===== src/rtl/dsr_align_ctrl.sv =====
// Deserializer word-alignment controller: DSR reset, training-pattern check, bit-slip search, lock monitor.
// Build macro DSR_ALIGN_TMR_EN triplicates every register behind majority voters.
module dsr_align_ctrl #(
    parameter int unsigned   DW        = 8,
    parameter logic [DW-1:0] TRAIN_PAT = 8'hA5,
    parameter int unsigned   RST_CYC   = 5,
    parameter int unsigned   WAIT_CYC  = 4,
    parameter int unsigned   MATCH_CNT = 4,
    parameter int unsigned   SLIP_MAX  = 8,
    parameter int unsigned   LOSS_CNT  = 8
) (
    input  logic          i_clk,
    input  logic          i_rst,
    input  logic          i_realign,
    input  logic [DW-1:0] i_din,
    output logic          o_aligned,
    output logic          o_bit_slip_evn,
    output logic          o_bit_slip_odd,
    output logic          o_dsr_rst,
    output logic          o_strt_pipe,
    output logic          o_align_err,
    output logic [3:0]    o_slip_cnt,
    output logic          o_odd_ph
);

    typedef enum logic [3:0] {
        S_START, S_DSR_RST, S_WRST, S_WAIT, S_CHECK,
        S_SLIP, S_SLIPODD, S_RESTART, S_ALIGNED, S_FAIL
    } state_t;

    typedef struct packed {
        logic aligned;
        logic slip_evn;
        logic slip_odd;
        logic dsr_rst;
        logic strt_pipe;
        logic align_err;
    } outs_t;

    localparam logic [3:0] L_RST_LAST   = 4'(RST_CYC - 1);
    localparam logic [3:0] L_WAIT_LAST  = 4'(WAIT_CYC - 1);
    localparam logic [3:0] L_MATCH_LAST = 4'(MATCH_CNT - 1);
    localparam logic [3:0] L_SLIP_MAX   = 4'(SLIP_MAX);
    localparam logic [3:0] L_LOSS_LAST  = 4'((LOSS_CNT == 0) ? 0 : LOSS_CNT - 1);
    localparam bit         L_LOSS_EN    = (LOSS_CNT != 0);

`ifdef DSR_ALIGN_TMR_EN
    localparam int NCOPY = 3;
`else
    localparam int NCOPY = 1;
`endif

    logic [3:0] r_state     [NCOPY];
    logic [3:0] r_slip_cnt  [NCOPY];
    logic       r_odd_ph    [NCOPY];
    logic [3:0] r_match_cnt [NCOPY];
    logic [3:0] r_loss_cnt  [NCOPY];
    logic [3:0] r_wait_cnt  [NCOPY];
    outs_t      r_outs      [NCOPY];

    state_t     w_state;
    logic [3:0] w_slip_cnt, w_match_cnt, w_loss_cnt, w_wait_cnt;
    logic       w_odd_ph;
    outs_t      w_outs;

    state_t     w_nxt_state;
    logic [3:0] w_nxt_slip, w_nxt_match, w_nxt_loss, w_nxt_wait;
    logic       w_nxt_odd;
    logic       w_match;

    function automatic logic [3:0] sat_inc(input logic [3:0] v);
        return (v == 4'hF) ? v : v + 4'd1;
    endfunction

    // Outputs are a pure function of the state being entered.
    function automatic outs_t decode(input state_t s);
        outs_t o;
        o = '0;
        case (s)
            S_DSR_RST: o.dsr_rst   = 1'b1;
            S_SLIP:    begin o.slip_evn = 1'b1; o.slip_odd = 1'b1; end
            S_SLIPODD: o.slip_odd  = 1'b1;
            S_RESTART: o.strt_pipe = 1'b1;
            S_ALIGNED: o.aligned   = 1'b1;
            S_FAIL:    o.align_err = 1'b1;
            default:   o = '0;
        endcase
        return o;
    endfunction

`ifdef DSR_ALIGN_TMR_EN
    function automatic logic [3:0] maj4(input logic [3:0] a, input logic [3:0] b, input logic [3:0] c);
        return (a & b) | (a & c) | (b & c);
    endfunction

    function automatic logic [5:0] maj6(input logic [5:0] a, input logic [5:0] b, input logic [5:0] c);
        return (a & b) | (a & c) | (b & c);
    endfunction

    always_comb begin
        w_state     = state_t'(maj4(r_state[0], r_state[1], r_state[2]));
        w_slip_cnt  = maj4(r_slip_cnt[0], r_slip_cnt[1], r_slip_cnt[2]);
        w_match_cnt = maj4(r_match_cnt[0], r_match_cnt[1], r_match_cnt[2]);
        w_loss_cnt  = maj4(r_loss_cnt[0], r_loss_cnt[1], r_loss_cnt[2]);
        w_wait_cnt  = maj4(r_wait_cnt[0], r_wait_cnt[1], r_wait_cnt[2]);
        w_odd_ph    = (r_odd_ph[0] & r_odd_ph[1]) | (r_odd_ph[0] & r_odd_ph[2]) | (r_odd_ph[1] & r_odd_ph[2]);
        w_outs      = outs_t'(maj6(r_outs[0], r_outs[1], r_outs[2]));
    end
`else
    assign w_state     = state_t'(r_state[0]);
    assign w_slip_cnt  = r_slip_cnt[0];
    assign w_match_cnt = r_match_cnt[0];
    assign w_loss_cnt  = r_loss_cnt[0];
    assign w_wait_cnt  = r_wait_cnt[0];
    assign w_odd_ph    = r_odd_ph[0];
    assign w_outs      = r_outs[0];
`endif

    assign w_match = (i_din == TRAIN_PAT);

    always_comb begin
        // NOTE: every variable gets its hold value first, so no path can leave one unassigned and infer a latch.
        w_nxt_state = w_state;
        w_nxt_slip  = w_slip_cnt;
        w_nxt_odd   = w_odd_ph;
        w_nxt_match = w_match_cnt;
        w_nxt_loss  = w_loss_cnt;
        w_nxt_wait  = w_wait_cnt;
        if (i_realign && (w_state != S_START) && (w_state != S_DSR_RST)) begin
            w_nxt_state = S_DSR_RST;
            w_nxt_slip  = '0;
            w_nxt_odd   = 1'b0;
            w_nxt_match = '0;
            w_nxt_loss  = '0;
            w_nxt_wait  = '0;
        end else begin
            case (w_state)
                S_START: begin
                    w_nxt_state = S_DSR_RST;
                    w_nxt_wait  = '0;
                end
                S_DSR_RST: begin
                    if (w_wait_cnt >= L_RST_LAST) begin
                        w_nxt_state = S_WRST;
                        w_nxt_wait  = '0;
                    end else begin
                        w_nxt_wait = sat_inc(w_wait_cnt);
                    end
                end
                S_WRST: begin
                    w_nxt_state = S_WAIT;
                    w_nxt_wait  = '0;
                end
                S_WAIT: begin
                    if (w_wait_cnt >= L_WAIT_LAST) begin
                        w_nxt_state = S_CHECK;
                        w_nxt_wait  = '0;
                        w_nxt_match = '0;
                    end else begin
                        w_nxt_wait = sat_inc(w_wait_cnt);
                    end
                end
                S_CHECK: begin
                    if (w_match) begin
                        if (w_match_cnt >= L_MATCH_LAST) begin
                            w_nxt_state = S_RESTART;
                            w_nxt_match = '0;
                        end else begin
                            w_nxt_match = sat_inc(w_match_cnt);
                        end
                    end else begin
                        w_nxt_match = '0;
                        if (w_slip_cnt < L_SLIP_MAX) begin
                            w_nxt_state = S_SLIP;
                            w_nxt_slip  = sat_inc(w_slip_cnt);
                        end else if (!w_odd_ph) begin
                            w_nxt_state = S_SLIPODD;
                            w_nxt_odd   = 1'b1;
                            w_nxt_slip  = '0;
                        end else begin
                            w_nxt_state = S_FAIL;
                        end
                    end
                end
                S_SLIP, S_SLIPODD: begin
                    w_nxt_state = S_WAIT;
                    w_nxt_wait  = '0;
                end
                S_RESTART: begin
                    w_nxt_state = S_ALIGNED;
                    w_nxt_loss  = '0;
                end
                S_ALIGNED: begin
                    if (w_match) begin
                        w_nxt_loss = '0;
                    end else if (L_LOSS_EN) begin
                        if (w_loss_cnt >= L_LOSS_LAST) begin
                            w_nxt_state = S_DSR_RST;
                            w_nxt_slip  = '0;
                            w_nxt_odd   = 1'b0;
                            w_nxt_match = '0;
                            w_nxt_loss  = '0;
                            w_nxt_wait  = '0;
                        end else begin
                            w_nxt_loss = sat_inc(w_loss_cnt);
                        end
                    end
                end
                S_FAIL: w_nxt_state = S_FAIL;
                default: begin
                    w_nxt_state = S_START;
                    w_nxt_wait  = '0;
                end
            endcase
        end
    end

    always_ff @(posedge i_clk) begin
        for (int k = 0; k < NCOPY; k++) begin
            if (i_rst) begin
                r_state[k]     <= S_START;
                r_slip_cnt[k]  <= '0;
                r_odd_ph[k]    <= 1'b0;
                r_match_cnt[k] <= '0;
                r_loss_cnt[k]  <= '0;
                r_wait_cnt[k]  <= '0;
                r_outs[k]      <= '0;
            end else begin
                // NOTE: each copy reloads from the voted next value, so an upset copy is rewritten on the next edge.
                r_state[k]     <= w_nxt_state;
                r_slip_cnt[k]  <= w_nxt_slip;
                r_odd_ph[k]    <= w_nxt_odd;
                r_match_cnt[k] <= w_nxt_match;
                r_loss_cnt[k]  <= w_nxt_loss;
                r_wait_cnt[k]  <= w_nxt_wait;
                r_outs[k]      <= decode(w_nxt_state);
            end
        end
    end

    assign o_aligned      = w_outs.aligned;
    assign o_bit_slip_evn = w_outs.slip_evn;
    assign o_bit_slip_odd = w_outs.slip_odd;
    assign o_dsr_rst      = w_outs.dsr_rst;
    assign o_strt_pipe    = w_outs.strt_pipe;
    assign o_align_err    = w_outs.align_err;
    assign o_slip_cnt     = w_slip_cnt;
    assign o_odd_ph       = w_odd_ph;

endmodule


===== config.mk =====
export PLATFORM = asap7
export DESIGN_NAME = dsr_align_ctrl
export DESIGN_NICKNAME = d
export VERILOG_FILES = /design/src/rtl/dsr_align_ctrl.sv
export SDC_FILE = /design/constraint.sdc
export NUM_CORES = 1
export LEC_CHECK = 0
export BUFFER_PORTS_ARGS = -buffer_cell BUFx2_ASAP7_75t_R
export CAP_MARGIN = 20
export CELL_PAD_IN_SITES_DETAIL_PLACEMENT = 1
export CELL_PAD_IN_SITES_GLOBAL_PLACEMENT = 1
export CORE_AREA = 3 3 10.3 10.5
export CORNER = TC
export DETAILED_ROUTE_END_ITERATION = 8
export DIE_AREA = 0 0 13.3 13.5
export PLACE_DENSITY = 0.85
export SETUP_SLACK_MARGIN = 40.0
export SYNTH_ARGS = -nofsm -noshare
export SYNTH_HDL_FRONTEND = slang
export SYNTH_SLANG_ARGS = --single-unit

===== constraint.sdc =====
# times in ps, capacitances in fF
create_clock -name i_clk -period 290 [get_ports i_clk]
set_input_delay 29 -clock i_clk [delete_from_list [all_inputs] [get_ports i_clk]]
set_output_delay 29 -clock i_clk [all_outputs]
set_load 1 [all_outputs]

===== asap7_excerpts/config.mk =====
# Excerpt of asap7/config.mk
# A value set with ?= is a default, which the design's own settings replace.
export DONT_USE_CELLS          = *x1p*_ASAP7* *xp*_ASAP7*
export DONT_USE_CELLS          += SDF* ICG*
export IO_PLACER_H             ?= M4
export IO_PLACER_V             ?= M5
export PLACE_DENSITY ?= 0.60
export MIN_ROUTING_LAYER       ?= M2
export MIN_CLK_ROUTING_LAYER   ?= M4
export MAX_ROUTING_LAYER       ?= M7

===== asap7_excerpts/tech.lef =====
# Excerpt of asap7/lef/asap7_tech_1x_201209.lef
LAYER M2
  TYPE ROUTING ;
  DIRECTION HORIZONTAL ;
  WIDTH 0.018 ;
  PITCH 0.045 0.036 ;
END M2
LAYER M3
  TYPE ROUTING ;
  DIRECTION VERTICAL ;
  PITCH 0.036 ;
  WIDTH 0.018 ;
END M3
LAYER M4
  TYPE ROUTING ;
  DIRECTION HORIZONTAL ;
  PITCH 0.048 ;
  WIDTH 0.024 ;
END M4
LAYER M5
  TYPE ROUTING ;
  DIRECTION VERTICAL ;
  PITCH 0.048 ;
  WIDTH 0.024 ;
END M5
LAYER M6
  TYPE ROUTING ;
  DIRECTION HORIZONTAL ;
  PITCH 0.064 ;
  WIDTH 0.032 ;
END M6
LAYER M7
  TYPE ROUTING ;
  DIRECTION VERTICAL ;
  PITCH 0.064 ;
  WIDTH 0.032 ;
  TYPE ROUTING ;
  DIRECTION VERTICAL ;
END M7
# Excerpt of asap7/lef/asap7sc7p5t_28_R_1x_220121a.lef
SITE asap7sc7p5t
  CLASS CORE ;
  SIZE 0.054 BY 0.270 ;
END asap7sc7p5t

===== asap7_excerpts/setRC.tcl =====
# Excerpt of asap7/setRC.tcl
# Resistance in kohm and capacitance in fF, per um of wire. Final timing uses extracted values instead.
set_layer_rc -layer M2 -resistance 4.62311E-02 -capacitance 1.84542E-01
set_layer_rc -layer M3 -resistance 3.63251E-02 -capacitance 1.53955E-01
set_layer_rc -layer M4 -resistance 2.03083E-02 -capacitance 1.89434E-01
set_layer_rc -layer M5 -resistance 1.93005E-02 -capacitance 1.71593E-01
set_layer_rc -layer M6 -resistance 1.18619E-02 -capacitance 1.76146E-01
set_layer_rc -layer M7 -resistance 1.25311E-02 -capacitance 1.47030E-01
set_wire_rc -signal -resistance 3.23151E-02 -capacitance 1.73323E-01
set_wire_rc -clock -resistance 5.13971E-02 -capacitance 1.44549E-01

===== asap7_excerpts/cells.lib =====
/* Excerpt of the cell library that the flow read, with its values unchanged. Cells: for some kinds
   of gate, the type with the most total area after synthesis of the first run. Some cells of the
   worst setup path after layout of the first run are included. Some of that path's arcs have their
   delay table, with only the index points near the path's slews and loads. Of an arc's conditions,
   only those that set its delay on the path are kept. The other tables are samples, cut to their
   first index points. Units and nominal conditions, the same in each file, are given once.
   Everything else is left out. */
/* asap7/lib/NLDM/asap7sc7p5t_INVBUF_RVT_TT_nldm_220122.lib.gz */
library (asap7sc7p5t_INVBUF_RVT_TT_nldm_211120) {
  delay_model : table_lookup;
  capacitive_load_unit (1,ff);
  leakage_power_unit : "1pW";
  time_unit : "1ps";
  voltage_unit : "1V";
  nom_temperature : 25;
  nom_voltage : 0.7;
  operating_conditions (PVT_0P7V_25C) {
    process : 1;
    temperature : 25;
    voltage : 0.7;
  }
  cell (INVx1_ASAP7_75t_R) {
    area : 0.04374;
    leakage_power () {
      value : 51.1588;
    }
    pin (Y) {
      direction : output;
      function : "!A";
      max_capacitance : 46.08;
    }
    pin (A) {
      direction : input;
      capacitance : 0.619928;
    }
  }
}
/* asap7/lib/NLDM/asap7sc7p5t_OA_RVT_TT_nldm_211120.lib.gz */
library (asap7sc7p5t_OA_RVT_TT_nldm_211120) {
  lu_table_template (delay_template_7x7_x1) {
    variable_1 : input_net_transition;
    variable_2 : total_output_net_capacitance;
  }
  cell (OA211x2_ASAP7_75t_R) {
    area : 0.11664;
    pin (Y) {
      direction : output;
      function : "(A1 * B * C) + (A2 * B * C)";
      max_capacitance : 92.16;
      timing () {
        related_pin : "B";
        timing_sense : positive_unate;
        timing_type : combinational;
        when : "(A1 * A2 * C)";
        cell_fall (delay_template_7x7_x1) {
          index_1 ("5, 10");
          index_2 ("1.44, 2.88");
          values ( \
            "35.09, 39.0991", \
            "36.8354, 40.8781" \
          );
        }
      }
    }
    pin (A1) {
      direction : input;
      capacitance : 0.488092;
    }
    pin (A2) {
      direction : input;
      capacitance : 0.516908;
    }
    pin (B) {
      direction : input;
      capacitance : 0.393812;
    }
    pin (C) {
      direction : input;
      capacitance : 0.404454;
    }
  }
  cell (OA21x2_ASAP7_75t_R) {
    area : 0.10206;
    leakage_power () {
      value : 177.822;
    }
    pin (Y) {
      direction : output;
      function : "(A1 * B) + (A2 * B)";
      max_capacitance : 92.16;
      timing () {
        related_pin : "A2";
        timing_sense : positive_unate;
        timing_type : combinational;
        cell_rise (delay_template_7x7_x1) {
          index_1 ("10, 20, 40");
          index_2 ("1.44, 2.88");
          values ( \
            "21.9589, 25.6327", \
            "25.0815, 28.7889", \
            "30.4579, 34.2161" \
          );
        }
      }
    }
    pin (A1) {
      direction : input;
      capacitance : 0.554684;
    }
    pin (A2) {
      direction : input;
      capacitance : 0.584891;
    }
    pin (B) {
      direction : input;
      capacitance : 0.572654;
    }
  }
}
/* asap7/lib/NLDM/asap7sc7p5t_SEQ_RVT_TT_nldm_220123.lib */
library (asap7sc7p5t_SEQ_RVT_TT_nldm_220123) {
  lu_table_template (delay_template_7x7) {
    variable_1 : input_net_transition;
    variable_2 : total_output_net_capacitance;
  }
  power_lut_template (passive_power_template_7x1) {
    variable_1 : input_transition_time;
  }
  cell (DFFHQNx1_ASAP7_75t_R) {
    area : 0.2916;
    leakage_power () {
      value : 229.737;
    }
    pin (QN) {
      direction : output;
      function : "IQN";
      max_capacitance : 46.08;
    }
    pin (CLK) {
      direction : input;
      capacitance : 0.474736;
      internal_power () {
        when : "(!D * !QN)";
        fall_power (passive_power_template_7x1) {
          index_1 ("5, 10");
          values ( \
            "0.573837, 0.570405" \
          );
        }
      }
    }
    pin (D) {
      direction : input;
      capacitance : 0.558822;
    }
    ff (IQN,IQNN) {
      clocked_on : "CLK";
      next_state : "!D";
    }
  }
  cell (DFFHQNx2_ASAP7_75t_R) {
    area : 0.30618;
    pin (QN) {
      direction : output;
      function : "IQN";
      max_capacitance : 92.16;
      timing () {
        related_pin : "CLK";
        timing_sense : non_unate;
        timing_type : rising_edge;
        cell_fall (delay_template_7x7) {
          index_1 ("40, 80");
          index_2 ("5.76, 11.52");
          values ( \
            "83.1076, 96.8401", \
            "90.9239, 104.661" \
          );
        }
      }
    }
    pin (CLK) {
      direction : input;
      capacitance : 0.474859;
    }
    pin (D) {
      direction : input;
      capacitance : 0.559029;
    }
    ff (IQN,IQNN) {
      clocked_on : "CLK";
      next_state : "!D";
    }
  }
}
/* asap7/lib/NLDM/asap7sc7p5t_SIMPLE_RVT_TT_nldm_211120.lib.gz */
library (asap7sc7p5t_SIMPLE_RVT_TT_nldm_211120) {
  lu_table_template (delay_template_7x7_x1) {
    variable_1 : input_net_transition;
    variable_2 : total_output_net_capacitance;
  }
  cell (AND2x2_ASAP7_75t_R) {
    area : 0.08748;
    pin (Y) {
      direction : output;
      function : "(A * B)";
      max_capacitance : 92.16;
      timing () {
        related_pin : "A";
        timing_sense : positive_unate;
        timing_type : combinational;
        cell_fall (delay_template_7x7_x1) {
          index_1 ("40, 80");
          index_2 ("1.44, 2.88, 5.76");
          values ( \
            "32.0602, 35.2617, 40.5906", \
            "42.0096, 45.4473, 51.0381" \
          );
        }
      }
    }
    pin (A) {
      direction : input;
      capacitance : 0.483326;
    }
    pin (B) {
      direction : input;
      capacitance : 0.526322;
    }
  }
  cell (NOR3x1_ASAP7_75t_R) {
    area : 0.16038;
    pin (Y) {
      direction : output;
      function : "(!A * !B * !C)";
      max_capacitance : 46.08;
      timing () {
        related_pin : "A";
        timing_sense : negative_unate;
        timing_type : combinational;
        cell_rise (delay_template_7x7_x1) {
          index_1 ("10, 20, 40");
          index_2 ("2.88, 5.76");
          values ( \
            "19.3412, 30.7649", \
            "22.2232, 33.7218", \
            "27.8923, 39.7806" \
          );
        }
      }
    }
    pin (A) {
      direction : input;
      capacitance : 1.31584;
    }
    pin (B) {
      direction : input;
      capacitance : 1.27821;
    }
    pin (C) {
      direction : input;
      capacitance : 1.2352;
    }
  }
  cell (OR3x1_ASAP7_75t_R) {
    area : 0.08748;
    pin (Y) {
      direction : output;
      function : "(A) + (B) + (C)";
      max_capacitance : 46.08;
      timing () {
        related_pin : "A";
        timing_sense : positive_unate;
        timing_type : combinational;
        cell_fall (delay_template_7x7_x1) {
          index_1 ("10, 20");
          index_2 ("0.72, 1.44, 2.88");
          values ( \
            "26.7856, 30.3813, 36.3023", \
            "29.6559, 33.2429, 39.1567" \
          );
        }
      }
    }
    pin (A) {
      direction : input;
      capacitance : 0.591509;
    }
    pin (B) {
      direction : input;
      capacitance : 0.553062;
    }
    pin (C) {
      direction : input;
      capacitance : 0.553348;
    }
  }
}

# Word level (Yosys, flattened, before mapping)
# Memories as Yosys holds them, arrays and structs flattened.
# Index checks and enable logic that the tools add are counted.
[word_totals]
ff_bits = 0
latch_bits = 0
mem_bits_rw = 27
mem_bits_ro = 0
in_bits = 11
output_inout_bits = 11
memories = 7
[op_classes]
add_sub_neg = 4
multipliers = 0
div = 0
n_lt_le_gt_ge = 5
eq_ne = 21
shifts = 0
muxes = 73
n_bitwise = 0
n_reduce_logical = 14
[memory_table]
columns = ["memory", "depth", "word_bits", "read_ports", "rd_ports_with_merged_regs", "write_ports", "line", "source"]
rows = [
  ["r_outs", 1, 6, 1, 0, 1, "59", "outs_t r_outs [NCOPY];"],
  ["r_loss_cnt", 1, 4, 1, 0, 1, "57", "logic [3:0] r_loss_cnt [NCOPY];"],
  ["r_match_cnt", 1, 4, 1, 0, 1, "56", "logic [3:0] r_match_cnt [NCOPY];"],
  ["r_slip_cnt", 1, 4, 1, 0, 1, "54", "logic [3:0] r_slip_cnt [NCOPY];"],
  ["r_state", 1, 4, 1, 0, 1, "53", "logic [3:0] r_state [NCOPY];"],
  ["r_wait_cnt", 1, 4, 1, 0, 1, "58", "logic [3:0] r_wait_cnt [NCOPY];"],
  ["1 more memories", "n/a", "n/a", "n/a", "n/a", "n/a", "n/a", ""],
]
[ops]
columns = ["op", "n"]
rows = [
  ["2-to-1 mux 4 bit", 38],
  ["== test 4 bit, second input constant", 8],
  ["case mux 4 bit (8 select lines)", 1],
  ["== test 4 x 3 -> 1 bit, second input constant", 7],
  ["2-to-1 mux 1 bit", 28],
  ["OR reduction 4 bit", 5],
  ["adder 4 x 1 -> 4 bit, second input constant", 4],
  ["case mux 4 bit (2 select lines)", 2],
  ["case mux 4 bit (4 select lines)", 1],
  ["case mux 4 bit (3 select lines)", 1],
  ["== test 4 x 1 -> 1 bit, second input constant", 2],
  ["== test 4 x 2 -> 1 bit, second input constant", 2],
  ["== test 8 bit, second input constant", 1],
  ["greater-or-equal comparator 4 x 2 -> 1 bit, second input constant", 2],
  ["greater-or-equal comparator 4 x 3 -> 1 bit, second input constant", 2],
  ["2-to-1 mux 6 bit", 1],
  ["OR reduction 3 bit", 2],
  ["OR reduction 6 bit", 1],
  ["logical NOT 4 bit", 1],
  ["less-than comparator 4 bit, second input constant", 1],
  ["!= test 4 x 1 -> 1 bit, second input constant", 1],
  ["nonzero test 4 bit", 1],
  ["logical AND 1 bit", 2],
  ["case mux 1 bit (2 select lines)", 1],
  ["2 further kinds", 2],
]

# Longest topological paths before layout
# Gate-level depths: netlist of the first run.
[depth]
word_depth = 10
ltp_mapped = 8
mapped_depth_nobuf = 6

# Worst setup path after synthesis of the first run
# No wires, ideal clock.
[synth_path]
kind = "reg-to-reg"
start = "mem r_state[0][0]"
end = "mem r_slip_cnt[0][2]"
arrival_time_ps = 267.5
required_ps = 271.0
slack_ps = 3.5
stages_incl_launch_ff = 7
path_buffers = 0
period_less_slack_ps = 286.5
path_cell_list = "DFFHQNx1 -> INVx1 -> OR3x1 -> OA21x2 -> AOI211x1 -> AND4x1 -> OA21x2"
[synth_via]
elab_chain_len = 6
[synth_rtl]
columns = ["element", "line", "source"]
rows = [
  ["from (decl)", "53", ""],
  ["memory (1 x 4 bit) *", "n/a", ""],
  ["branches (longest 3 deep; another with == test 4 bit)", "n/a", ""],
  ["2-to-1 mux 4 bit *", "129", "if (i_realign && (w_state != S_START) && (w_state != S_DSR_RST)) begin"],
  ["2-to-1 mux 4 bit (no source line) *", "n/a", ""],
  ["to (decl)", "54", ""],
]
# Every way passes the cells marked *.

# Final worst setup path of the first run
[layout_path]
start = "mem r_state[0][1]"
end = "mem r_outs[0][4] (netlist name)"
[layout_via]
elab_chain_len = 9
[layout_rtl]
columns = ["element", "line", "source"]
rows = [
  ["memory (1 x 4 bit) *", "n/a", ""],
  ["== test 4 x 3 -> 1 bit, or another cell as far along", "137", "case (w_state)"],
  ["OR reduction 3 bit (no source line), or another cell as far along", "n/a", ""],
  ["case mux 4 bit (8 select lines) or logical AND 1 bit (tied branches)", "137, 129", ""],
  ["2-to-1 mux 4 bit *", "129", ""],
  ["== test 4 x 3 -> 1 bit *", "79", "case (s)"],
  ["2-to-1 mux 1 bit *", "79", ""],
  ["2-to-1 mux 1 bit *", "220", "if (i_rst) begin"],
  ["2-to-1 mux 6 bit (no source line) *", "n/a", ""],
  ["to (decl)", "59", ""],
]
# Every way passes the cells marked *; elsewhere a longest branch is shown, timed or not. The select of a mux whose other input is x is not followed.

# Use of the excerpt's cells after synthesis of the first run
[synth_cells_by_type]
columns = ["cell", "n", "total_area_um2"]
rows = [
  ["DFFHQNx1", 23, 6.707],
  ["OA21x2", 18, 1.837],
  ["INVx1", 31, 1.356],
  ["OR3x1", 12, 1.050],
  ["AND2x2", 7, 0.612],
  ["OA211x2", 3, 0.350],
  ["NOR3x1", 1, 0.160],
  ["other types (24)", 80, 8.427],
  ["all cells", 175, 20.499],
]

# Worst setup path after layout of the first run, arc by arc
# With extracted wires. A load is pins plus wire; the timer also models wire resistance, so a delay can differ from the table's value at that load.
[layout_path_start]
kind = "reg-to-reg"
launch_clock_arrival_ps = 51.3
[layout_path_arcs]
columns = ["cell", "pins", "edge_in_out", "input_wire_delay_ps", "input_slew_ps", "load_cap_fF", "cell_delay_ps"]
rows = [
  ["DFFHQNx2", "CLK to QN", "rise to fall", 0.0, 43.2, 7.52, 87.5],
  ["AND2x2", "A to Y", "fall to fall", 0.8, 48.3, 0.67, 32.4],
  ["OA211x2", "B to Y", "fall to fall", 0.1, 8.7, 0.76, 34.5],
  ["OR3x1", "A to Y", "fall to fall", 0.1, 13.0, 1.67, 32.1],
  ["NOR3x1", "A to Y", "fall to rise", 0.2, 18.7, 5.13, 30.3],
  ["OA21x2", "B to Y", "rise to rise", 1.0, 54.1, 1.35, 31.2],
  ["OA21x2", "A2 to Y", "rise to rise", 0.1, 12.5, 0.61, 20.6],
]
[layout_path_end]
arrival_time_ps = 322.2
required_ps = 334.4
slack_ps = 12.3

==> out/results.ini, run 1 <==
[run]
cap_violations = 0

[place]
placed_area_um2 = 24.1
routabilityCongestion = 0.529
placed_cells = 255
hpwl_um = 378
post-place-ws_ps = 7.00
port_buffers = 21

[cts]
clk_latency_ps = 51
path_clk_slew_ps = 43
htree_levels = 1
cts_sinks = 23
cts_tree = done
cts_buffers = 3
clockBufferDepth = 2
root_buffer = BUFx2

[hold_path]
hold_end = r_state[0][0]
hold_class = in -> reg
whs_path_depth = 3
min_from = i_rst

[layout]
final_common_cell = INVx1
area_growth_pct = 30.3
n_antenna_cell = 0
final_area_um2 = 26.7
stdcell_count = 278
nets = 238
fillers = 381
regArea_um2 = 6.75
multi_input_area_um2 = 12.1
final_cell_mix = INVx1, BUFx2, BUFx3
layout-drive-gt1-share = 0.465

[timing]
fin_crit_sh = 0.958
fin_crit_ps = 278
skew_ps = 5.82
grt_setup_unrepaired = true
finalSetupTns_ps = 0
slew_viol_final = 0
slew_headroom = 0.801
tightest_slew_ps = 63.6
holdWs_ps = 4.30
setup_viol = 0
fmax_ghz = 3.60
hold_violations = 0
final.setup.worst_slack_ps = 12.3

[global_routing]
grt_pass1_vias = 1678
track_usage = 0.0351
globalRouteOverflowTotal = 0
grt_pass1_wl_um = 819
grt_start_max_net_pins = 14

[floorplanning]
start_util = 0.404
rows = 26
dieWidth_um = 13.3
ios = 22
dieArea_um2 = 180
coreArea_um2 = 50.8
die_h_um = 13.5

[worst_setup_path]
critPathCaptureType = flop
crit_arrival_ps = 322
rrSetupSlack_ps = 12
r2r_cells = 6
rr_startpoint = r_state[0][1]
start_kind = flop
required_ps = 334
worstReg2RegEnd = r_outs[0][4]
path_max_fanout = 7
critPathKind = reg -> reg

[power]
ir_drop_v = 0.00148
power_density_nw_per_um2 = 6360
leakagePower_nw = 29.2

[logic_synthesis]
yosysWarnings = 1
netlist_instances = 175
synth_top_area_frac = 0.327
synth_top_area_cell = DFFHQNx1
ys_top_cells_by_area = DFFHQNx1, OA21x2, INVx1
syn-cell-area_um2 = 20.5
synth_ff_type = DFFHQNx1
yosys.cell_types.count = 31
yosysSeqAreaShare = 0.327
async_reset_ff_frac = 0
syn-num-nets = 186
avgSynthCellArea_um2 = 0.117
ys_seq_elements = 23

[run_status]
outcome = finished clean

[drt]
drt.antenna.violating_nets = 0
vias_per_cell = 6.17
dr_total_vias = 1714
drt_iter0_drc = 35
wl_per_cell_um = 1.86
firstDrtPassIters = 2
postRouteWirelength_um = 518
drc = 0

routing by layer:
layer	vias to the layer above	part of all wire	track usage	wire, um
M7	-	0	0	0
M4	9	0.097	0.0142	50
M2	924	0.41	0.0754	210
M1	709	-	-	-
M3	72	0.47	0.0688	244
M6	0	0	0	0
M5	0	0.023	0.0113	12
cell families (layout without fill, tap and decap cells):
| family | Yosys count | count (layout) | synth area share |
|---|---|---|---|
| AND/OR/NAND/NOR | 69 | 69 | 0.317 |
| AO/OA/AOI/OAI | 46 | 46 | 0.254 |
| buffers and inverters | 36 | 87 | 0.0939 |
| flip-flops | 23 | 23 | 0.327 |
| XOR/XNOR | 1 | 1 | 0.00782 |
power breakdown:
group,internal [mW],switching (mW)
combinational,0.00974,0.00948
sequential,0.0942,0.00140
clock,0.0252,0.0299
total,0.129,0.0408
cell usage after synthesis, types with 2 or more instances:
master and number:
AND5x1 2, OA21x2 18, AOI21x1 7, OR4x1 4, OR3x1 12, AND4x1 9, OAI21x1 3, AND2x2 7
OA211x2 3, NOR2x1 13, AO21x1 6, AOI211x1 3, INVx1 31, AND3x1 7, BUFx6f 3, DFFHQNx1 23
AO32x1 3, OR2x2 4, NAND2x1 5
state kept, by name, indices dropped and copies added, names as in the netlist:
register / flops
r_outs: 6
r_slip_cnt: 4
r_state: 4
r_loss_cnt: 3
r_wait_cnt: 3
r_match_cnt: 2
r_odd_ph: 1
how the worst max path moves through the flow:
stage | startpoint | end | slack, ps | cells after the start
3_5_place_dp | r_state[0][1] | r_slip_cnt[0][2] | 7 | 6
4_1_cts | r_state[0][2] | r_slip_cnt[0][2] | 15 | 6
6_report | r_state[0][1] | r_outs[0][4] | 12 | 6
5_1_grt | r_state[0][1] | r_outs[0][2] | 5 | 6
2_1_floorplan | r_state[0][0] | r_slip_cnt[0][2] | 13 | 6
3_3_place_gp | r_state[0][2] | r_outs[0][3] | 8 | 6
through the flow:
step           total power, mW   util
3_5_place_dp             0.116  0.474
5_1_grt                  0.174  0.526
4_1_cts                  0.169  0.517
3_3_place_gp             0.116  0.474
2_1_floorplan            0.110      -
6_report                 0.170  0.526
critical path, cell delays in order, from the launching register on:
cell and delay, ps:
DFFHQNx2 87, AND2x2 32, OA211x2 34, OR3x1 32, NOR3x1 30, OA21x2 31, OA21x2 21
timing repair:
| item | 4_1_cts | 5_1_grt |
|---|---|---|
| gates cloned | 0 | 0 |
| pin swaps | 15 | 11 |
| endpoints found under the hold margin | 2 | 0 |
| setup buffers | 13 | 4 |
| gates resized for setup | 10 | 4 |
| hold buffers | 2 | 0 |
| endpoints found under the setup margin | 19 | 21 |
area by class of cell:
| type | count | share of cell area |
|---|---|---|
| flip-flops and latches | 23 | 0.253 |
| multi-input cells | 116 | 0.452 |
| clock buffers | 4 | 0.0158 |
| repair buffers | 51 | 0.168 |
| inverters | 32 | 0.0551 |
| well taps | 52 | 0.0568 |
(Power assumes the default switching activity.)
==> run 2, diff against run 1 <==
==> config.mk (replaced) <==
export PLATFORM = asap7
export DESIGN_NAME = dsr_align_ctrl
export DESIGN_NICKNAME = d
export VERILOG_FILES = /design/src/rtl/dsr_align_ctrl.sv
export SDC_FILE = /design/constraint.sdc
export NUM_CORES = 1
export LEC_CHECK = 0
export ABC_AREA = 1
export BUFFER_PORTS_ARGS = -buffer_cell BUFx2_ASAP7_75t_R
export CAP_MARGIN = 20
export CELL_PAD_IN_SITES_DETAIL_PLACEMENT = 1
export CELL_PAD_IN_SITES_GLOBAL_PLACEMENT = 1
export CORE_AREA = 3 3 11.2 11.4
export CORNER = TC
export DETAILED_ROUTE_END_ITERATION = 8
export DIE_AREA = 0 0 14.2 14.4
export MAX_ROUTING_LAYER = M5
export PLACE_DENSITY = 0.86
export SETUP_SLACK_MARGIN = 40.0
export SLEW_MARGIN = 20
export SYNTH_ARGS = -nofsm -noshare
export SYNTH_HDL_FRONTEND = slang
export SYNTH_SLANG_ARGS = --single-unit
==> run 2 against run 1 <==
  * Sequential cell count is the same
  * Fmax grew 2.5%
  * Sequential power grew 16%
  * Highest routed layer unchanged
  * Non-clock buffer count grew 4
  * Area after synthesis grew 31%
  * Largest power group is now combinational logic
  * Global-route usage grew 1.6 points
  * Synthesized cell count grew 31%
  * Die area grew 14%
  * Setup slack gained 6.9 ps
  * Register-to-register slack gained 7 ps
==> out/results.ini, run 2 <==
[run_status]
outcome = finished clean

[worst_setup_path]
critPathKind = reg -> reg
start_kind = flop
path_max_fanout = 5  ; -2
rr_startpoint = r_state[0][3]
crit_arrival_ps = 316  ; -6 ps
cp-startpoint = r_state[0][3]
required_ps = 335  ; about the same
critPathCaptureType = flop

[layout]
fillers = 477  ; +25%
nets = 298  ; +25%
largest_reg_flops = 6  ; unchanged
final_area_um2 = 34.5  ; +29%
top_register = r_outs
layout-drive-gt1-share = 0.444  ; -0.0205
area_growth_pct = 29.0
final_common_cell = NOR2x1
regArea_um2 = 6.74  ; -0.22%
n_antenna_cell = 0  ; unchanged
final_cell_mix = NOR2x1, INVx1, BUFx2
multi_input_area_um2 = 18.3  ; +51%
largest_registers = r_outs: 6 flops, r_slip_cnt: 4 flops, r_state: 4 flops
utilization = 0.523  ; -0.00309
stdcell_count = 346  ; +24%

[logic_synthesis]
synth_ff_type = DFFHQNx1
synth_xor_area_frac = 0.0125  ; +0.00470
syn-num-nets = 241  ; +30%
synth_top_area_frac = 0.251  ; -0.0766
synth-compound-area-share = 0.188  ; -0.0655
synth_top_area_cell = DFFHQNx1
yosys.cell_types.count = 29  ; -6.5%
synthAdderAreaFrac = 0  ; unchanged
yosysWarnings = 1  ; unchanged
netlist_instances = 230  ; +31%
yosysMostFrequentCell = NOR2x1
ys_top_cells_by_count = NOR2x1, INVx1, DFFHQNx1, NAND2x1, OAI21x1
syn-cell-area_um2 = 26.8  ; +31%
synth-simple-area-share = 0.451  ; +0.134
async_reset_ff_frac = 0  ; unchanged
avgSynthCellArea_um2 = 0.116  ; -0.64%
ys_seq_elements = 23  ; unchanged
synth_comb_area_leader = simple AND/OR/NAND/NOR gates
yosysSeqAreaShare = 0.251  ; -0.0766
ys_top_cells_by_area = DFFHQNx1, NOR2x1, OAI21x1

[power]
switching_share = 0.400  ; +0.159
power_density_nw_per_um2 = 11000  ; +73%
total_power_mw = 0.381  ; +120%
leakagePower_nw = 34.7  ; +19%
switchingPower_mw = 0.152  ; +270%
pwr-share-comb = 0.506  ; +0.393
seq_power_share = 0.292  ; -0.270
p_int_mw = 0.229  ; +77%
power_frac_clock = 0.203  ; -0.121
ir_drop_v = 0.00253  ; +71%

[timing]
hold_violations = 0  ; unchanged
tightest_slew_ps = 62.3  ; -1.22 ps
grt_setup_unrepaired = true
slew_headroom = 0.805  ; +0.00380
setup_viol = 0  ; unchanged
slew_viol_final = 0  ; unchanged
fmax_ghz = 3.69  ; +2.5%
fin_crit_ps = 271  ; -6.90 ps
finalSetupTns_ps = 0  ; unchanged
skew_ps = 5.02  ; -0.799 ps
fin_crit_sh = 0.934  ; -0.0238

[cts]
cts_buffers = 3  ; unchanged
cts_tree = done
clockBufferDepth = 2  ; unchanged
clk_latency_ps = 52  ; about the same
root_buffer = BUFx2
path_clk_slew_ps = 45  ; +2 ps
cts_sinks = 23  ; unchanged
htree_levels = 1  ; unchanged

[hold_path]
hold_class = in -> reg
min_from = i_rst

[floorplanning]
coreArea_um2 = 66.0  ; +30%
start_util = 0.405  ; +0.00175
ios = 22  ; unchanged
die_h_um = 14.4  ; +6.7%
dieArea_um2 = 204  ; +14%
rows = 30  ; +15%
dieWidth_um = 14.2  ; +6.8%

[global_routing]
globalRouteOverflowTotal = 0  ; unchanged
track_usage = 0.0513  ; +0.0162
grt_start_max_net_pins = 15  ; +1
grt_pass1_wl_um = 1050  ; +28%
grt_pass1_vias = 2084  ; +24%

[drt]
wl_per_cell_um = 1.86  ; about the same
drt_iter0_drc = 23  ; -34%
wl_m4_um = 38  ; -24%
dr_total_vias = 1967  ; +15%
dr_wl_m3_um = 353  ; +45%
routedLengthm2_um = 232  ; +10%
firstDrtPassIters = 2  ; unchanged
vias_per_cell = 5.68  ; -7.8%
postRouteWirelength_um = 645  ; +25%
drt.antenna.violating_nets = 0  ; unchanged
drc = 0  ; unchanged

[run]
cap_violations = 0  ; unchanged

[place]
port_buffers = 21  ; unchanged
routabilityCongestion = 0.568  ; +7.5%
placed_cells = 313  ; +23%
hpwl_um = 455  ; +21%
placed_area_um2 = 30.0  ; +25%

-- run 2: cell types whose count changed after synthesis, moves of 11 or more --
| cell | previous run | this run |
|---|---|---|
| NOR2x2 | 0 | 12 |
| OR3x1 | 12 | 1 |
| NOR2x1 | 13 | 42 |
| OAI21x1 | 3 | 21 |
| OA21x2 | 18 | 6 |
| NAND2x1 | 5 | 23 |
-- run 2: cell type report --
type,count,area share
Timing Repair Buffer,55,0.143
Inverter,44,0.0629
Clock buffer,4,0.0190
Tap cell,60,0.0507
Multi-Input combinational cell,160,0.529
Sequential cell,23,0.195
-- run 2: worst paths after layout --
| check | to | slack [ps] | cells past startpoint |
|---|---|---|---|
| setup / recovery | r_wait_cnt[0][2] | 19 | 9 |
| hold / removal | r_state[0][1] | 17 | 4 |
| setup reg to reg | r_wait_cnt[0][2] | 19 | 9 |
| hold reg to reg | r_slip_cnt[0][2] | 71 | 3 |
-- run 2: cell families after synthesis --
| family | Yosys count |
|---|---|
| buf+inv | 47 |
| compound gates | 45 |
| xor+xnor | 2 |
| flops | 23 |
| simple gates | 113 |
-- run 2: timing repair --
action,CTS,global route
endpoints found under the setup margin,20,23
gates resized for setup,22,3
setup buffers,24,2
pin swaps,19,15
hold endpoints to repair,1,0
hold buffers,2,0
gates cloned,1,0
-- run 2: critical path, stage by stage, from the launching register on --
cell,delay (ps)
DFFHQNx2,84
INVx4,17
NAND2x2,13
NOR2x2,23
BUFx6f,25
OAI21x1,15
NAND2x1,25
NOR2x1,23
NOR2x1,13
OA21x2,22
-- run 2: routing by layer --
layer / global-route usage / vias to the layer above / share of wire
M1: - / 820 / -
M2: 0.0770 / 1068 / 0.36
M3: 0.0893 / 57 / 0.55
M4: 0.0129 / 22 / 0.059
M5: 0.00889 / 0 / 0.031
M6: - / 0 / 0
M7: - / - / 0
-- run 2: through the flow --
stage / setup slack [ps] / hold WS (ps)
after CTS: 22.1 / 15.1
final: 19.2 / 16.7
after detailed placement: 12.1 / 49.8
after global routing: 10.8 / 13.3
after floorplan: 21.6 / 26.4
after global placement: 14.9 / 50.0
-- run 2: power by group through the flow --
| stage | sequential [mW] | combinational (mW) | clock, mW |
|---|---|---|---|
| after floorplan | 0.116 | 0.141 | 0 |
| after global placement | 0.115 | 0.152 | 0 |
| after detailed placement | 0.115 | 0.153 | 0 |
| after CTS | 0.111 | 0.181 | 0.0788 |
| after global routing | 0.112 | 0.201 | 0.0808 |
| final | 0.111 | 0.193 | 0.0772 |
==> run 3, diff against run 2 <==
--- a/config.mk
+++ b/config.mk
@@ -6,16 +6,16 @@
 export NUM_CORES = 1
 export LEC_CHECK = 0
 export ABC_AREA = 1
-export BUFFER_PORTS_ARGS = -buffer_cell BUFx2_ASAP7_75t_R
 export CAP_MARGIN = 20
 export CELL_PAD_IN_SITES_DETAIL_PLACEMENT = 1
 export CELL_PAD_IN_SITES_GLOBAL_PLACEMENT = 1
-export CORE_AREA = 3 3 11.2 11.4
+export CORE_AREA = 3 3 12.6 12.8
 export CORNER = TC
 export DETAILED_ROUTE_END_ITERATION = 8
-export DIE_AREA = 0 0 14.2 14.4
+export DIE_AREA = 0 0 15.6 15.8
+export DONT_BUFFER_PORTS = 1
 export MAX_ROUTING_LAYER = M5
-export PLACE_DENSITY = 0.86
+export PLACE_DENSITY = 0.66
 export SETUP_SLACK_MARGIN = 40.0
 export SLEW_MARGIN = 20
 export SYNTH_ARGS = -nofsm -noshare
==> run 3 against run 2 <==
  * Global-route usage fell by 1.7 points
  * Sequential cell count is the same
  * First-iteration DRC count is 30% higher
  * Count of clock-buffer cells in the layout is the same
  * Die area is 21% higher
  * Combinational power is 12% lower
  * Setup slack improved by 4.9 ps
  * Cell count decreased by 6.4%
  * Critical endpoint is now r_outs[0][3]
  * Largest power group unchanged
==> out/results.ini, run 3 (synthesis gave the netlist of run 2 again) <==
[run_status]
outcome = finished clean

[hold_path]
hold_class = in -> reg
min_from = i_rst

[global_routing]
track_usage = 0.0346  ; -0.0166
grt_start_max_net_pins = 14  ; -1
grt_pass1_wl_um = 855  ; -18%
globalRouteOverflowTotal = 0  ; unchanged
grt_pass1_vias = 1731  ; -17%

[timing]
fmax_ghz = 3.76  ; +1.8%
slew_viol_final = 0  ; unchanged
hold_violations = 0  ; unchanged
finalSetupTns_ps = 0  ; unchanged
fin_crit_sh = 0.917  ; -0.0169
final.setup.worst_slack_ps = 24.1  ; +4.90 ps
slew_headroom = 0.798  ; -0.00724
fin_crit_ps = 266  ; -4.90 ps
setup_viol = 0  ; unchanged
skew_ps = 4.52  ; -0.504 ps
grt_setup_unrepaired = true
tightest_slew_ps = 64.6  ; +2.32 ps

[worst_setup_path]
slowest_stage = DFFHQNx2
critPathKind = reg -> reg
start_kind = flop
required_ps = 333  ; -3 ps
rr_startpoint = r_state[0][3]
path_max_fanout = 5  ; unchanged
cp_top_family = simple AND/OR/NAND/NOR gates
path_cells = INVx4 > NOR2x1 > NAND2x2 > BUFx3 > NOR2x1 > NOR2x1 > NOR2x2 > OAI21x1 > NOR2x2
cp-startpoint = r_state[0][3]
critPathCaptureType = flop
crit_arrival_ps = 309  ; -7 ps
crit_top_cell = NOR2x1
path_buf_inv = 2  ; unchanged
slowest_delay_ps = 79  ; -5 ps

[place]
routabilityCongestion = 0.557  ; -2.0%
placed_area_um2 = 28.8  ; -4.0%
post-place-ws_ps = 11.1  ; -1.01 ps
port_buffers = 0  ; -100%
hpwl_um = 452  ; -0.64%

[power]
leakagePower_nw = 29.9  ; -14%
ir_drop_v = 0.00264  ; +4.3%
total_power_mw = 0.336  ; -12%
power_density_nw_per_um2 = 10600  ; -4.1%

[cts]
path_clk_slew_ps = 42  ; -3 ps
cts_sinks = 23  ; unchanged
cts_buffers = 3  ; unchanged
clockBufferDepth = 2  ; unchanged
root_buffer = BUFx2
cts_tree = done
clk_latency_ps = 50  ; -2 ps
htree_levels = 1  ; unchanged

[layout]
largest_reg_flops = 6  ; unchanged
area_growth_pct = 18.6
largest_registers = r_outs: 6 flops, r_slip_cnt: 4 flops, r_state: 4 flops
final_common_cell = NOR2x1
layout-drive-gt1-share = 0.362  ; -0.0819
multi_input_area_um2 = 18.1  ; -1.0%
regArea_um2 = 6.74  ; unchanged
fillers = 538  ; +13%
n_antenna_cell = 0  ; unchanged
nets = 266  ; -11%
final_area_um2 = 31.7  ; -8.1%
top_register = r_outs
final_cell_mix = NOR2x1, INVx1, OAI21x1, NAND2x1, DFFHQNx1

[floorplanning]
ios = 22  ; unchanged
dieWidth_um = 15.6  ; +9.9%
start_util = 0.296  ; -0.109
die_h_um = 15.8  ; +9.7%
rows = 35  ; +17%
coreArea_um2 = 90.3  ; +37%
dieArea_um2 = 246  ; +21%

[drt]
wl_per_cell_um = 1.64  ; -12%
drt_iter0_drc = 30  ; +30%
dr_total_vias = 1739  ; -12%
routedLengthm2_um = 201  ; -13%
postRouteWirelength_um = 531  ; -18%
wl_m4_um = 35  ; -7.9%
vias_per_cell = 5.37  ; -5.6%
firstDrtPassIters = 3  ; +1
drc = 0  ; unchanged
drt.antenna.violating_nets = 0  ; unchanged
dr_wl_m3_um = 264  ; -25%

[run]
cap_violations = 0  ; unchanged

run 3: cell count changes in the layout (fill, tap and decap cells not counted), sizes merged:
cell	previous run	this run
BUF	59	27
run 3: layer usage:
metal  vias to the layer above  GRT usage  part of all wire
M3                          47     0.0541              0.50
M7                           -          -                 0
M5                           0    0.00990             0.053
M6                           0          -                 0
M4                          19     0.0129             0.066
M1                         756          -                 -
M2                         917     0.0526              0.38
run 3: stage by stage:
step | hold slack, ps | std cells | util
final | 16.9 | 324 | 0.351
after global routing | 14.7 | 324 | 0.351
after CTS | 0.276 | 318 | 0.340
after detailed placement | 27.4 | 301 | 0.319
after global placement | 28.5 | 301 | 0.319
after floorplan | 26.4 | 230 | -
run 3: cell type report:
cell class	instances	area share
Clock buffer	4	0.0133
Inverter	44	0.0680
Multi-Input combinational cell	160	0.570
Sequential cell	23	0.212
Tap cell	70	0.0643
Timing Repair Buffer	23	0.0726
run 3: worst reg2reg max path, stage delays in order (launching register included):
cell,delay (ps)
DFFHQNx2,79
INVx4,15
NOR2x1,23
NAND2x2,24
BUFx3,27
NOR2x1,19
NOR2x1,21
NOR2x2,20
OAI21x1,18
NOR2x2,12
run 3: final timing paths:
check | end | slack [ps] | depth (start not counted)
setup / recovery | r_outs[0][3] | 24 | 9
hold / removal | r_state[0][1] | 17 | 4
setup reg to reg | r_outs[0][3] | 24 | 9
hold reg to reg | r_wait_cnt[0][0] | 76 | 2
run 3: what timing repair did:
item	in CTS	in global routing
pin swaps	10	11
hold endpoints to repair	4	2
setup buffers	11	4
resized for setup	10	11
cloned	0	0
setup endpoints to repair	19	22
hold buffers	2	2
run 3: report_power, final:
group | internal, mW | switching, mW | leakage [nW]
Combinational | 0.0634 | 0.106 | 24.2
Sequential | 0.106 | 0.00541 | 5.17
Clock | 0.0252 | 0.0302 | 0.512
